**src/rtl/splitstreamer_core.sv**
```systemverilog
// splitstreamer_core: left-justified I2S (24-bit) to S/PDIF biphase-mark streamer; SPDIF_CHSTAT_EN enables consumer channel-status bits
module splitstreamer_core (
  input  logic pin_i2s_bclk_pll,
  input  logic pin_user_sw,
  input  logic pin_i2s_fclk,
  input  logic pin_i2s_bclk,
  input  logic pin_i2s_data,
  output logic pin_opt1,
  output logic red
);
  logic clk, rst_n;
  logic [2:0] b_s;
  logic [1:0] f_s, d_s;
  logic rise, chg, frise;
  logic fl, fv, wv;
  logic [4:0] bc;
  logic [23:0] w, hl, bl, br;
  logic [7:0] id, pc;
  logic pv, lock;
  logic [1:0] gc;
  logic [6:0] c;
  logic [7:0] fr;
  logic [23:0] smp;
  logic pl, cb, bit_v, pre_lvl, nxt;
  logic [4:0] slot;
  logic [7:0] pat;
  assign clk = pin_i2s_bclk_pll;
  assign rst_n = pin_user_sw;
  assign rise = b_s[1] & ~b_s[2];
  assign chg = rise & fv & (f_s[1] != fl);
  assign frise = chg & f_s[1];
  assign red = ~lock;
  // two-flop synchronizers; b_s[2] keeps the previous synchronized bclk for edge detection
  always_ff @(posedge clk or negedge rst_n)
    if (!rst_n) begin
      b_s <= '0;
      f_s <= '0;
      d_s <= '0;
    end else begin
      b_s <= {b_s[1:0], pin_i2s_bclk};
      f_s <= {f_s[0], pin_i2s_fclk};
      d_s <= {d_s[0], pin_i2s_data};
    end
  // word capture; wv stays low until a word has started on a real fclk change, so partial words are dropped
  always_ff @(posedge clk or negedge rst_n)
    if (!rst_n) begin
      fl <= 1'b0;
      fv <= 1'b0;
      wv <= 1'b0;
      bc <= '0;
      w <= '0;
      hl <= '0;
      bl <= '0;
      br <= '0;
    end else if (rise) begin
      fl <= f_s[1];
      fv <= 1'b1;
      if (chg) begin
        if (wv && !fl) hl <= w;
        if (wv && fl) begin
          bl <= hl;
          br <= w;
        end
        wv <= 1'b1;
        w <= {d_s[1], 23'd0};
        bc <= 5'd1;
      end else if (bc < 5'd24) begin
        w[5'd23 - bc] <= d_s[1];
        bc <= bc + 5'd1;
      end
    end
  // lock tracking: period measured between fclk rising changes, timeout on fclk inactivity
  always_ff @(posedge clk or negedge rst_n)
    if (!rst_n) begin
      id <= '0;
      pc <= '0;
      pv <= 1'b0;
      gc <= '0;
      lock <= 1'b0;
    end else begin
      id <= chg ? 8'd0 : (id == 8'hff ? id : id + 8'd1);
      pc <= frise ? 8'd0 : (pc == 8'hff ? pc : pc + 8'd1);
      if (!chg && id == 8'hff) begin
        lock <= 1'b0;
        pv <= 1'b0;
        gc <= '0;
      end else if (frise) begin
        pv <= 1'b1;
        if (pv && pc >= 8'd99 && pc <= 8'd155) begin
          gc <= gc == 2'd3 ? gc : gc + 2'd1;
          if (gc == 2'd3) lock <= 1'b1;
        end else if (pv) gc <= '0;
      end
    end
`ifdef SPDIF_CHSTAT_EN
  assign cb = fr == 8'd2 || fr == 8'd25 || fr == 8'd32 || fr == 8'd33 || fr == 8'd35;
`else
  assign cb = 1'b0;
`endif
  // cell value: preamble pattern relative to the level before the subframe, else biphase-mark of the slot bit
  always_comb begin
    slot = c[5:1];
    pat = c[6] ? 8'b11100100 : (fr == 8'd0 ? 8'b11101000 : 8'b11100010);
    bit_v = (slot >= 5'd4 && slot <= 5'd27) ? smp[slot - 5'd4] :
            slot == 5'd30 ? cb : slot == 5'd31 ? (^smp ^ cb) : 1'b0;
    pre_lvl = c[5:0] == 6'd0 ? pin_opt1 : pl;
    nxt = slot < 5'd4 ? pat[3'd7 - c[2:0]] ^ pre_lvl : (c[0] ? pin_opt1 ^ bit_v : ~pin_opt1);
  end
  // free-running encoder; each subframe's sample is frozen at its first cell
  always_ff @(posedge clk or negedge rst_n)
    if (!rst_n) begin
      c <= '0;
      fr <= '0;
      smp <= '0;
      pl <= 1'b0;
      pin_opt1 <= 1'b0;
    end else begin
      c <= c + 7'd1;
      if (c == 7'd127) fr <= fr == 8'd191 ? 8'd0 : fr + 8'd1;
      if (c[5:0] == 6'd0) begin
        pl <= pin_opt1;
        smp <= lock ? (c[6] ? br : bl) : 24'd0;
      end
      pin_opt1 <= nxt;
    end
endmodule

```
**config.mk**
```make
export PLATFORM = ihp-sg13g2
export DESIGN_NAME = splitstreamer_core
export DESIGN_NICKNAME = d
export VERILOG_FILES = /design/src/rtl/splitstreamer_core.sv
export SDC_FILE = /design/constraint.sdc
export NUM_CORES = 1
export LEC_CHECK = 0
export BUFFER_PORTS_ARGS = -buffer_cell sg13g2_buf_2
export CAP_MARGIN = 20
export CORE_AREA = 30 30 145 234
export CTS_BUF_LIST = sg13g2_buf_8
export DETAILED_ROUTE_END_ITERATION = 7
export DIE_AREA = 0 0 175 264
export GPL_ROUTABILITY_DRIVEN = 0
export GPL_TIMING_DRIVEN = 1
export HOLD_SLACK_MARGIN = 0.02
export PLACE_DENSITY = 0.81
export SETUP_SLACK_MARGIN = 0.2
export SLEW_MARGIN = 10
export SYNTH_ARGS = -nofsm -noshare
export SYNTH_HDL_FRONTEND = slang
export SYNTH_SLANG_ARGS = --single-unit
export TNS_END_PERCENT = 30
```
**constraint.sdc**
```tcl
create_clock -name pin_i2s_bclk_pll -period 1.7 [get_ports pin_i2s_bclk_pll]
set_input_delay 0.34 -clock pin_i2s_bclk_pll [delete_from_list [all_inputs] [get_ports pin_i2s_bclk_pll]]
set_output_delay 0.34 -clock pin_i2s_bclk_pll [all_outputs]
set_load 0.005 [all_outputs]
```
After elaboration in Yosys (flattened, before gate mapping)
Index checks and enable logic that the tools add are counted.
Cells by class
  add/subtract/negate cells: 9
  order comparisons: 10
  eq/ne operators: 11
  mux-type cells: 37
  bitwise operators: 9
  reduce and logical (&&, ||, !) cells: 23
Operators by type and width (count)
  $mux 24: 4
  $mux 8: 5
  $add 8x1->8 const B: 3
  $bwmux 24: 1
  $eq 8x8->1 const B: 3
  $reduce_xor 24->1: 1
  $mux 1: 15
  $lt 5x6->1 const B: 2
  $reduce_and 3->1: 4
  $eq 5x5->1 const B: 2
  $mux 2: 5
  $mux 5: 2
  $ge 8x7->1 const B: 1
  $le 8x8->1 const B: 1
  $logic_not 8->1: 1
  $mux 4: 2
  $reduce_bool 2->1: 4
  $add 7x1->7 const B: 1
  $eq 7x7->1 const B: 1
  $logic_and 1x1->1: 7
  $logic_not 6->1: 1
  $add 5x1->5 const B: 1
  $bmux 1 s5: 1
  $demux 1 s5: 1
  other kinds (21): 30
Word-level totals
  bits in registers: 172
  bits of input ports: 5
  word-level logic and storage cells: 120

Longest topological paths before layout
Gate-level depths: netlist of the first run.
  depth in word-level cells: 8
  gate-level depth with buffers: 10

Worst setup path after synthesis of the first run
OpenSTA, ideal clock, no wires.
  kind: flip-flop to flip-flop
  start: register c[1]
  end: register fr[7]
  library setup time: 0.117 ns
  data arrival time: 1.317 ns
  setup slack: 0.267 ns
  stages on the path, launching flop included: 11
  period minus slack after synthesis: 1.433 ns
  cells stage by stage: dfrbpq_1 > buf_16 > and4_1 > buf_8 > and4_1 > buf_8 > nand3_1 > nor2_2 > nand3_1 > nor3_1 > a21o_1
Between the ends
  word-level cells in the longest chain between the ends: 1
Ends and longest elaborated chain
  start: declaration: line 21  | logic [6:0] c;
  start signal: assignment: line 118  | c <= c + 7'd1;
  $eq 7x7->1: line 119  | if (c == 7'd127) fr <= fr == 8'd191 ? 8'd0 : fr + 8'd1;
  end signal: assignment: line 119
  end: declaration: line 22  | logic [7:0] fr;
No other way between the ends.
A chain may end at the register's enable or synchronous reset.

Worst setup path in the final report of the first run
  start: register c[1]
  end: register fr[6]
The elaborated chain is that of the path after synthesis.

==> impl_metrics.tcl, run 1 <==
set metrics [dict create \
    worst_ep_required_time_ns 1.89 \
    drt-initial-drc-count 409 \
    crit_fanout 8 \
    finalSetupViolCount 0 \
    slew-limit-headroom_pct 84.6 \
    layout_commonest_cell "dfrbpq_1" \
    final_hold_viol_count 0 \
    maxCapViolCount 0 \
    num_antenna_cells 0 \
    htreeDepth 5 \
    fin_crit_ns 1.50 \
    cts-root-buf "buf_8" \
    grt_pass1_vias 5305 \
    pre_cts_ws_ns 0.183 \
    fin_hold_ws_ns 0.125 \
    die_w_um 175 \
    drive_gt1_share_pct 9.53 \
    grt_max_degree 17 \
    wl_per_cell_um 27.5 \
    startpoint_type "flop" \
    crit_type "reg -> reg" \
    syn_nets 703 \
    finalClockSkew_ns 0.00740 \
    fin_area_sq_um 15900 \
    fin_tns_setup_ns 0 \
    cts_sinks 172 \
    drt_wl_total_mm 22.2 \
    postRouteAntennaNets 0 \
    synth_area_sq_um 14300 \
    post-route-drc-count 0 \
    max_freq_ghz 0.668 \
    fillerInstances 933 \
    path_clk_slew_ns 0.03 \
    grt_antenna_before_repair 0 \
    drv_fanout 1 \
    io_pins 7 \
    grt_first_pass_wirelength_mm 35.6 \
    place_area_sq_um 14600 \
    min_path_type "in -> reg" \
    start_util_pct 62.2 \
    worstRegToRegCells 7 \
    hpwl_mm 16.6 \
    core_area_sq_um 23000 \
    final_cell_mix "dfrbpq_1, mux2_1, buf_1" \
    drv_slew 0 \
    powerDensity_nw_per_um2 630 \
    holdPathStages 1 \
    wl_metal3_mm 7.24 \
    final_net_count 803 \
    violations "fanout limit" \
    worstMarginPinSlew_ns 0.385 \
    p_total_w 0.0100 \
    synth_ff_type "dfrbpq_1" \
    yosys.cell_types.count 31 \
    tap_cells 0 \
    wl_metal2_mm 13.4 \
    vias_per_cell 6.76 \
    route.metal4.wl_mm 1.54 \
    layout_setup_ws_ns 0.204 \
    rsz0062_at_grt "yes" \
    clockBufferDepth 3 \
    die_area_sq_um 46200 \
    globalRouteOverflowTotal 0 \
    die_y_um 264 \
    ys_seq_area_share_pct 58.9 \
    cts_inserted_buffers 49 \
    clkLatencyLatePin_ns 0.30 \
    io_buffers 6 \
    syn_area_per_cell_sq_um 20.5 \
    min_period_over_period_pct 88.0 \
    via_count 5461 \
    p_leak_nw 565 \
    area_growth_pct 10.8 \
    grt_usage_pct 6.60 \
    synth-seq-cells 172 \
    cp-end-kind "flop" \
    outcome "complete, but fails checks" \
    ir_worst_vdd_uv 7780 \
    core.rowCount 53 \
    cts_hold_buf 0 \
    cts_tree "built" \
    dr.pass1.iters 4 \
    synthCells 698 \
    yosys_warnings 1 \
    cp.arrival_ns 1.68 \
]
## final timing paths
check | from | endpoint | slack, ns
max in group asynchronous | pin_user_sw | bl[6]$_DFFE_PN0P_ | 0.83
worst min register to register | d_s[0]$_DFF_PN0_ | d_s[1]$_DFF_PN0_ | 0.19
worst max-delay path | c[1]$_DFF_PN0_ | fr[6]$_DFFE_PN0P_ | 0.20
worst min-delay path | pin_i2s_bclk | b_s[0]$_DFF_PN0_ | 0.12
worst max register to register | c[1]$_DFF_PN0_ | fr[6]$_DFFE_PN0P_ | 0.20
min in group asynchronous | pin_user_sw | w[8]$_DFFE_PN0P_ | 0.37
## power breakdown
group | switching [W] | internal (W)
combinational | 0.000305 | 0.000278
sequential | 0.000174 | 0.00595
clock | 0.00116 | 0.00213
total | 0.00164 | 0.00836
## metrics by stage
stage                     instances  util [%]
after floorplan                 698         -
after CTS                       806      68.8
final                           808      69.0
after global placement          744      63.4
after detailed placement        745      63.5
after global routing            808      69.0
## cell type report
| class | instances | area, sq um | area share [%] |
|---|---|---|---|
| multi-input combinational | 465 | 5350 | 33.8 |
| inverter | 9 | 49.0 | 0.309 |
| sequential | 172 | 8430 | 53.2 |
| clock buffer | 49 | 1160 | 7.29 |
| clock inverter | 12 | 65.3 | 0.412 |
| timing repair buffer | 101 | 802 | 5.06 |
## cells in the mapped netlist, types with 5 or more instances
| cell type | instances | area share [%] |
|---|---|---|
| a21o_1 | 26 | 2.3 |
| a21oi_1 | 58 | 3.7 |
| and2_1 | 9 | 0.57 |
| and3_1 | 5 | 0.44 |
| buf_1 | 40 | 2.0 |
| buf_2 | 7 | 0.44 |
| dfrbpq_1 | 172 | 59 |
| inv_1 | 9 | 0.34 |
| mux2_1 | 80 | 10 |
| nand2_1 | 53 | 2.7 |
| nand2b_1 | 8 | 0.51 |
| nand3_1 | 34 | 2.2 |
| nor2_1 | 27 | 1.4 |
| nor2b_1 | 37 | 2.3 |
| nor3_1 | 37 | 2.3 |
| nor4_1 | 5 | 0.38 |
| o21ai_1 | 15 | 0.95 |
| xnor2_1 | 31 | 3.1 |
| xor2_1 | 16 | 1.6 |
## state kept, by name (all words and copies together) (netlist names)
register / cells
fr: 8
b_s: 3
pl: 1
w: 24
bl: 24
fv: 1
fl: 1
lock: 1
pc: 8
gc: 2
pv: 1
f_s: 2
id: 8
pin_opt1: 1
smp: 24
c: 7
br: 24
hl: 24
wv: 1
bc: 5
d_s: 2
## timing repair
item / in CTS / in global routing
gates cloned: 0 / 0
endpoints found under the setup margin: 3 / 25
pin swaps: 0 / 2
resized for setup: 1 / 8
setup buffers: 0 / 2
## per-layer routing
layer	global-route usage, %	vias to the layer above	part of all wire [%]
Metal3	7.49	188	33
Metal2	19.9	2501	60
Metal4	0.550	2	6.9
Metal1	-	2770	-
Metal5	0	-	0.0045
## worst max-delay path, stage by stage, from the launching register on
cell and delay, ns:
dfrbpq_1 0.25, and4_1 0.23, and4_1 0.24, nand3_1 0.16, nor2_2 0.12, nand3_1 0.16
buf_1 0.11, a21o_1 0.11
## logic make-up after synthesis
family,Yosys count,synth area share (%)
DFF,172,58.9
xor gates and xnor gates,47,4.77
and+or+nand+nor,232,14.3
AOI/OAI and AO/OA,103,7.32
buffers and inverters,61,3.79
muxes,83,10.9
Power figures use the tool's default switching activity.
==> run 2: changes to the inputs <==
RECOVER_POWER = 25   (was default)
==> run 2 against run 1 <==
The flow still finishes with violations (fanout limit). Clock skew barely moved. Die area did not move. Maximum frequency barely moved. Combinational power barely moved. Via count barely moved. Worst setup slack barely moved. Clock power barely moved. Non-clock buffer count did not move.
==> impl_metrics.tcl, run 2 (synthesis results as in run 1) <==
set metrics [dict create \
    outcome "complete, but fails checks" \
    violations "fanout limit" \
    crit_type "reg -> reg" \
    fin_tns_setup_ns 0 \
    core_area_sq_um 23000 \
    postRouteAntennaNets 0 \
    drv_fanout 1 \
    layout_setup_ws_ns 0.204 \
    worst_ep_required_time_ns 1.89 \
    min_period_over_period_pct 88.0 \
    drt_wl_total_mm 22.2 \
    die_area_sq_um 46200 \
    p_total_w 0.0100 \
    cts-root-buf "buf_8" \
    path_clk_slew_ns 0.03 \
    cts_inserted_buffers 49 \
    die_y_um 264 \
    via_count 5464 \
    worstPathCellList "and4_1, and4_1, nand3_1, nor2_2, nand3_1, buf_1, a21o_1" \
    drt-initial-drc-count 433 \
    drive_gt1_share_pct 8.91 \
    dp_cells 745 \
    grt_first_pass_wirelength_mm 35.6 \
    fin_hold_ws_ns 0.124 \
    htreeDepth 5 \
    crit_fanout 8 \
    io_buffers 6 \
    final_cell_mix "dfrbpq_1, buf_1, mux2_1" \
    max_freq_ghz 0.668 \
    area_growth_pct 10.6 \
    ir_worst_vdd_uv 8230 \
    powerDensity_nw_per_um2 632 \
    cp.arrival_ns 1.68 \
    finalSetupViolCount 0 \
    final_net_count 803 \
    hpwl_mm 16.6 \
    start_util_pct 62.2 \
    grt_max_degree 17 \
    tap_cells 0 \
    cts_sinks 172 \
    num_antenna_cells 0 \
    hp-start "pin_i2s_bclk" \
    final_cells 808 \
    dr.pass1.iters 4 \
    startpoint_type "flop" \
    cts_hold_buf 0 \
    crit_slowest_cell "dfrbpq_1" \
    rsz0062_at_grt "yes" \
    fillerInstances 937 \
    vias_per_cell 6.76 \
    wl_per_cell_um 27.5 \
    clkLatencyLatePin_ns 0.30 \
    rr_startpoint "c[1]$_DFF_PN0_" \
    pre_cts_ws_ns 0.183 \
    layout_commonest_cell "dfrbpq_1" \
    cp-end-kind "flop" \
    final_hold_viol_count 0 \
    grt_usage_pct 6.60 \
    clockBufferDepth 3 \
    p_leak_nw 565 \
    fin_crit_ns 1.50 \
    grt_antenna_before_repair 0 \
    maxCapViolCount 0 \
    min_path_type "in -> reg" \
    io_pins 7 \
    die_w_um 175 \
    grt_pass1_vias 5305 \
    finalClockSkew_ns 0.00744 \
    slew-limit-headroom_pct 83.8 \
    post-route-drc-count 0 \
    cpPeakStageDelay_ns 0.25 \
    core.rowCount 53 \
    worstMarginPinSlew_ns 0.407 \
    startpoint "c[1]$_DFF_PN0_" \
    globalRouteOverflowTotal 0 \
    drv_slew 0 \
    cts_tree "built" \
]
-- run 2: cell types whose count changed in the layout (fill, tap and decap cells not counted) --
cell	change
buf_2	-2
buf_1	+5
buf_8	-1
buf_4	-2
-- run 2: worst paths after layout --
kind / end / slack [ns] / depth (start not counted)
worst max-delay path: fr[6]$_DFFE_PN0P_ / 0.20 / 7
worst min-delay path: b_s[0]$_DFF_PN0_ / 0.12 / 1
worst max register to register: fr[6]$_DFFE_PN0P_ / 0.20 / 7
worst min register to register: f_s[1]$_DFF_PN0_ / 0.19 / 0
max in group asynchronous: hl[6]$_DFFE_PN0P_ / 0.60 / 5
min in group asynchronous: d_s[0]$_DFF_PN0_ / 0.42 / 2
-- run 2: layer usage --
layer   track usage, %  wire [um]  share of wire [%]
Metal2            19.9      13500                 61
Metal3            7.49       7230                 33
Metal4           0.550       1450                6.5
Metal5               0          0                  0
-- run 2: timing repair --
action,4_1_cts,5_1_grt
gates resized for setup,1,8
endpoints found under the setup margin,3,25
pin swaps,0,2
setup buffers,0,2
-- run 2: cell type report --
class | instances | area [sq um] | share of cell area, %
inverters | 9 | 49.0 | 0.310
clock buffers | 49 | 1160 | 7.31
flip-flops and latches | 172 | 8430 | 53.3
clock inverters | 12 | 65.3 | 0.413
repair buffers | 101 | 767 | 4.85
multi-input cells | 465 | 5350 | 33.8
-- run 2: worst max-delay path, delay by kind of cell, from the launching register on --
kind | cells | cell delay, ns
AND/OR/NAND/NOR | 5 | 0.91
flip-flops | 1 | 0.25
buffers and inverters | 1 | 0.11
AO/OA/AOI/OAI | 1 | 0.11
-- run 2: through the flow --
step	utilization, %	instance area [sq um]
floorplan	-	14300
global placement	63.4	14600
detailed placement	63.5	14600
CTS	68.8	15800
global route	68.8	15800
finish	68.8	15800
-- run 2: report_power, final --
part	switching (W)	internal (W)
Combinational	0.000305	0.000274
Clock	0.00116	0.00213
Sequential	0.000174	0.00595
==> run 3: changes to the inputs <==
ABC_AREA = 1   (was default)
CORE_AREA = 30 30 146 235   (was 30 30 145 234)
DIE_AREA = 0 0 176 265   (was 0 0 175 264)
PLACE_DENSITY = 0.8   (was 0.81)
SETUP_SLACK_MARGIN = 0.4   (was 0.2)
==> run 3 against run 2 <==
The run still ends with fanout limit unresolved. Final cell count rose by 28%. Global-route usage decreased by 0.069 points. Synthesized cell count grew 25%. Largest power group unchanged. Register-to-register slack better by 0.15 ns.
==> impl_metrics.tcl, run 3 <==
set metrics [dict create \
    worstMarginPinSlew_ns 0.254 \
    cts-root-buf "buf_8" \
    outcome "complete, but fails checks" \
    min_period_over_period_pct 79.4 \
    final_net_count 1029 \
    regArea_sq_um 8440 \
    synth_area_sq_um 14400 \
    yosys_warnings 1 \
    core_area_sq_um 23600 \
    yosys.cell_types.count 30 \
    wl_per_cell_um 22.2 \
    htreeDepth 5 \
    place_area_sq_um 14800 \
    io_pins 7 \
    synth.most_common_cell "dfrbpq_1" \
    post-route-drc-count 0 \
    io_buffers 6 \
    rsz0062_at_grt "yes" \
    min_path_type "in -> reg" \
    yosys-top-cells-count "dfrbpq_1, o21ai_1, a21oi_1, nand2_1, inv_1" \
    path_clk_slew_ns 0.03 \
    netlist.area_leader.share_pct 58.5 \
    whs_endpoint "d_s[0]$_DFF_PN0_" \
    ir_worst_vdd_uv 6510 \
    finalSetupViolCount 0 \
    clkLatencyLatePin_ns 0.30 \
    final_cells 1034 \
    drive_gt1_share_pct 12.4 \
    grt_usage_pct 6.53 \
    synth_ff_type "dfrbpq_1" \
    hpwl_mm 16.4 \
    globalRouteOverflowTotal 0 \
    crit_type "reg -> reg" \
    synthTopCellsByArea "dfrbpq_1, o21ai_1, a21oi_1" \
    fin_area_sq_um 16500 \
    dp_cells 935 \
    area_growth_pct 14.2 \
    finalClockSkew_ns 0.00827 \
    fin_tns_setup_ns 0 \
    powerDensity_nw_per_um2 667 \
    rrSetupSlack_ns 0.35 \
    postRouteAntennaNets 0 \
    multi_input_area_sq_um 5060 \
    reg2reg_to "br[21]$_DFFE_PN0P_" \
    drt-initial-drc-count 325 \
    vias_per_cell 6.00 \
    cts_hold_buf 0 \
    cts_sinks 172 \
    yosys.area.top_type "dfrbpq_1" \
    start_util_pct 61.0 \
    die_w_um 176 \
    die_y_um 265 \
    num_antenna_cells 0 \
    startpoint_type "flop" \
    core.rowCount 54 \
    grt_first_pass_wirelength_mm 35.9 \
    maxCapViolCount 0 \
    synth-seq-cells 172 \
    fin_crit_ns 1.35 \
    hp-start "pin_i2s_data" \
    grt_pass1_vias 5761 \
    clockBufferDepth 3 \
    layout_commonest_cell "dfrbpq_1" \
    ys_seq_area_share_pct 58.5 \
    dr.pass1.iters 4 \
    drv_slew 0 \
    fillerInstances 1060 \
    synthCells 875 \
    syn_area_per_cell_sq_um 16.5 \
    cp-end-kind "flop" \
    cts_inserted_buffers 49 \
    final_cell_mix "dfrbpq_1, o21ai_1, a21oi_1" \
    drt_wl_total_mm 22.9 \
    worstRegToRegCells 8 \
    tap_cells 0 \
    worst_ep_required_time_ns 1.86 \
    cts_tree "built" \
    slew-limit-headroom_pct 89.9 \
    syn_nets 880 \
    via_count 6207 \
    cp.arrival_ns 1.51 \
    grt_max_degree 17 \
    crit_fanout 8 \
    final_hold_viol_count 0 \
    drv_fanout 1 \
    holdPathStages 1 \
    violations "fanout limit" \
    p_leak_nw 554 \
    max_freq_ghz 0.741 \
    grt_antenna_before_repair 0 \
    die_area_sq_um 46600 \
    rr_startpoint "b_s[1]$_DFF_PN0_" \
]
## run 3: per-layer routing
| layer | up-vias | wire length (um) | global-route usage [%] |
|---|---|---|---|
| Metal1 | 3314 | - | - |
| Metal5 | - | 3 | 0 |
| Metal2 | 2698 | 14100 | 19.6 |
| Metal3 | 193 | 7360 | 7.51 |
| Metal4 | 2 | 1480 | 0.531 |
## run 3: what timing repair did
| action | 4_1_cts | 5_1_grt |
|---|---|---|
| pin swaps | 1 | 36 |
| hold endpoints to repair | 0 | 0 |
| endpoints found under the setup margin | 57 | 104 |
| setup buffers | 1 | 37 |
| gates resized for setup | 0 | 49 |
## run 3: final cells by class
type | count | share of cell area [%]
multi-input combinational | 555 | 30.7
clock inverter | 12 | 0.397
clock buffer | 49 | 7.02
timing repair buffer | 139 | 6.79
sequential | 172 | 51.3
inverter | 107 | 3.74
## run 3: cells by family after synthesis
logic type | synth area share, %
XOR/XNOR | 3.63
AND/OR/NAND/NOR | 14.9
AO/OA/AOI/OAI | 16.3
buffers and inverters | 6.72
flip-flops | 58.5
## run 3: worst max-delay path, stage by stage (launching register included)
cell	delay (ns)
dfrbpq_1	0.18
nor2b_1	0.16
inv_1	0.14
nor2_2	0.11
nand3_1	0.11
buf_4	0.11
buf_1	0.13
buf_1	0.16
o21ai_1	0.11
## run 3: metrics by stage
stage	util [%]	total power, W	hold WS (ns)	setup WS [ns]
5_1_grt	69.7	0.0113	0.0802	0.227
3_3_place_gp	62.7	0.00756	0.184	0.340
6_report	69.7	0.0110	0.129	0.351
3_5_place_dp	62.7	0.00763	0.184	0.309
2_1_floorplan	-	0.00731	0.184	0.561
4_1_cts	68.0	0.0109	0.111	0.331
## run 3: worst max path at each step
stage | depth (start not counted) | startpoint | slack [ns] | endpoint
after floorplan | 11 | c[0]$_DFF_PN0_ | 0.56 | fr[5]$_DFFE_PN0P_
after global placement | 9 | b_s[1]$_DFF_PN0_ | 0.34 | bl[1]$_DFFE_PN0P_
after detailed placement | 7 | b_s[1]$_DFF_PN0_ | 0.31 | br[20]$_DFFE_PN0P_
after CTS | 7 | c[4]$_DFF_PN0_ | 0.33 | smp[2]$_DFFE_PN0P_
after global routing | 10 | c[0]$_DFF_PN0_ | 0.23 | fr[5]$_DFFE_PN0P_
final | 8 | b_s[1]$_DFF_PN0_ | 0.35 | br[21]$_DFFE_PN0P_
## run 3: where the power goes
group	switching [W]	internal [W]
clock	0.00117	0.00213
sequential	0.000248	0.00650
combinational	0.000577	0.000347
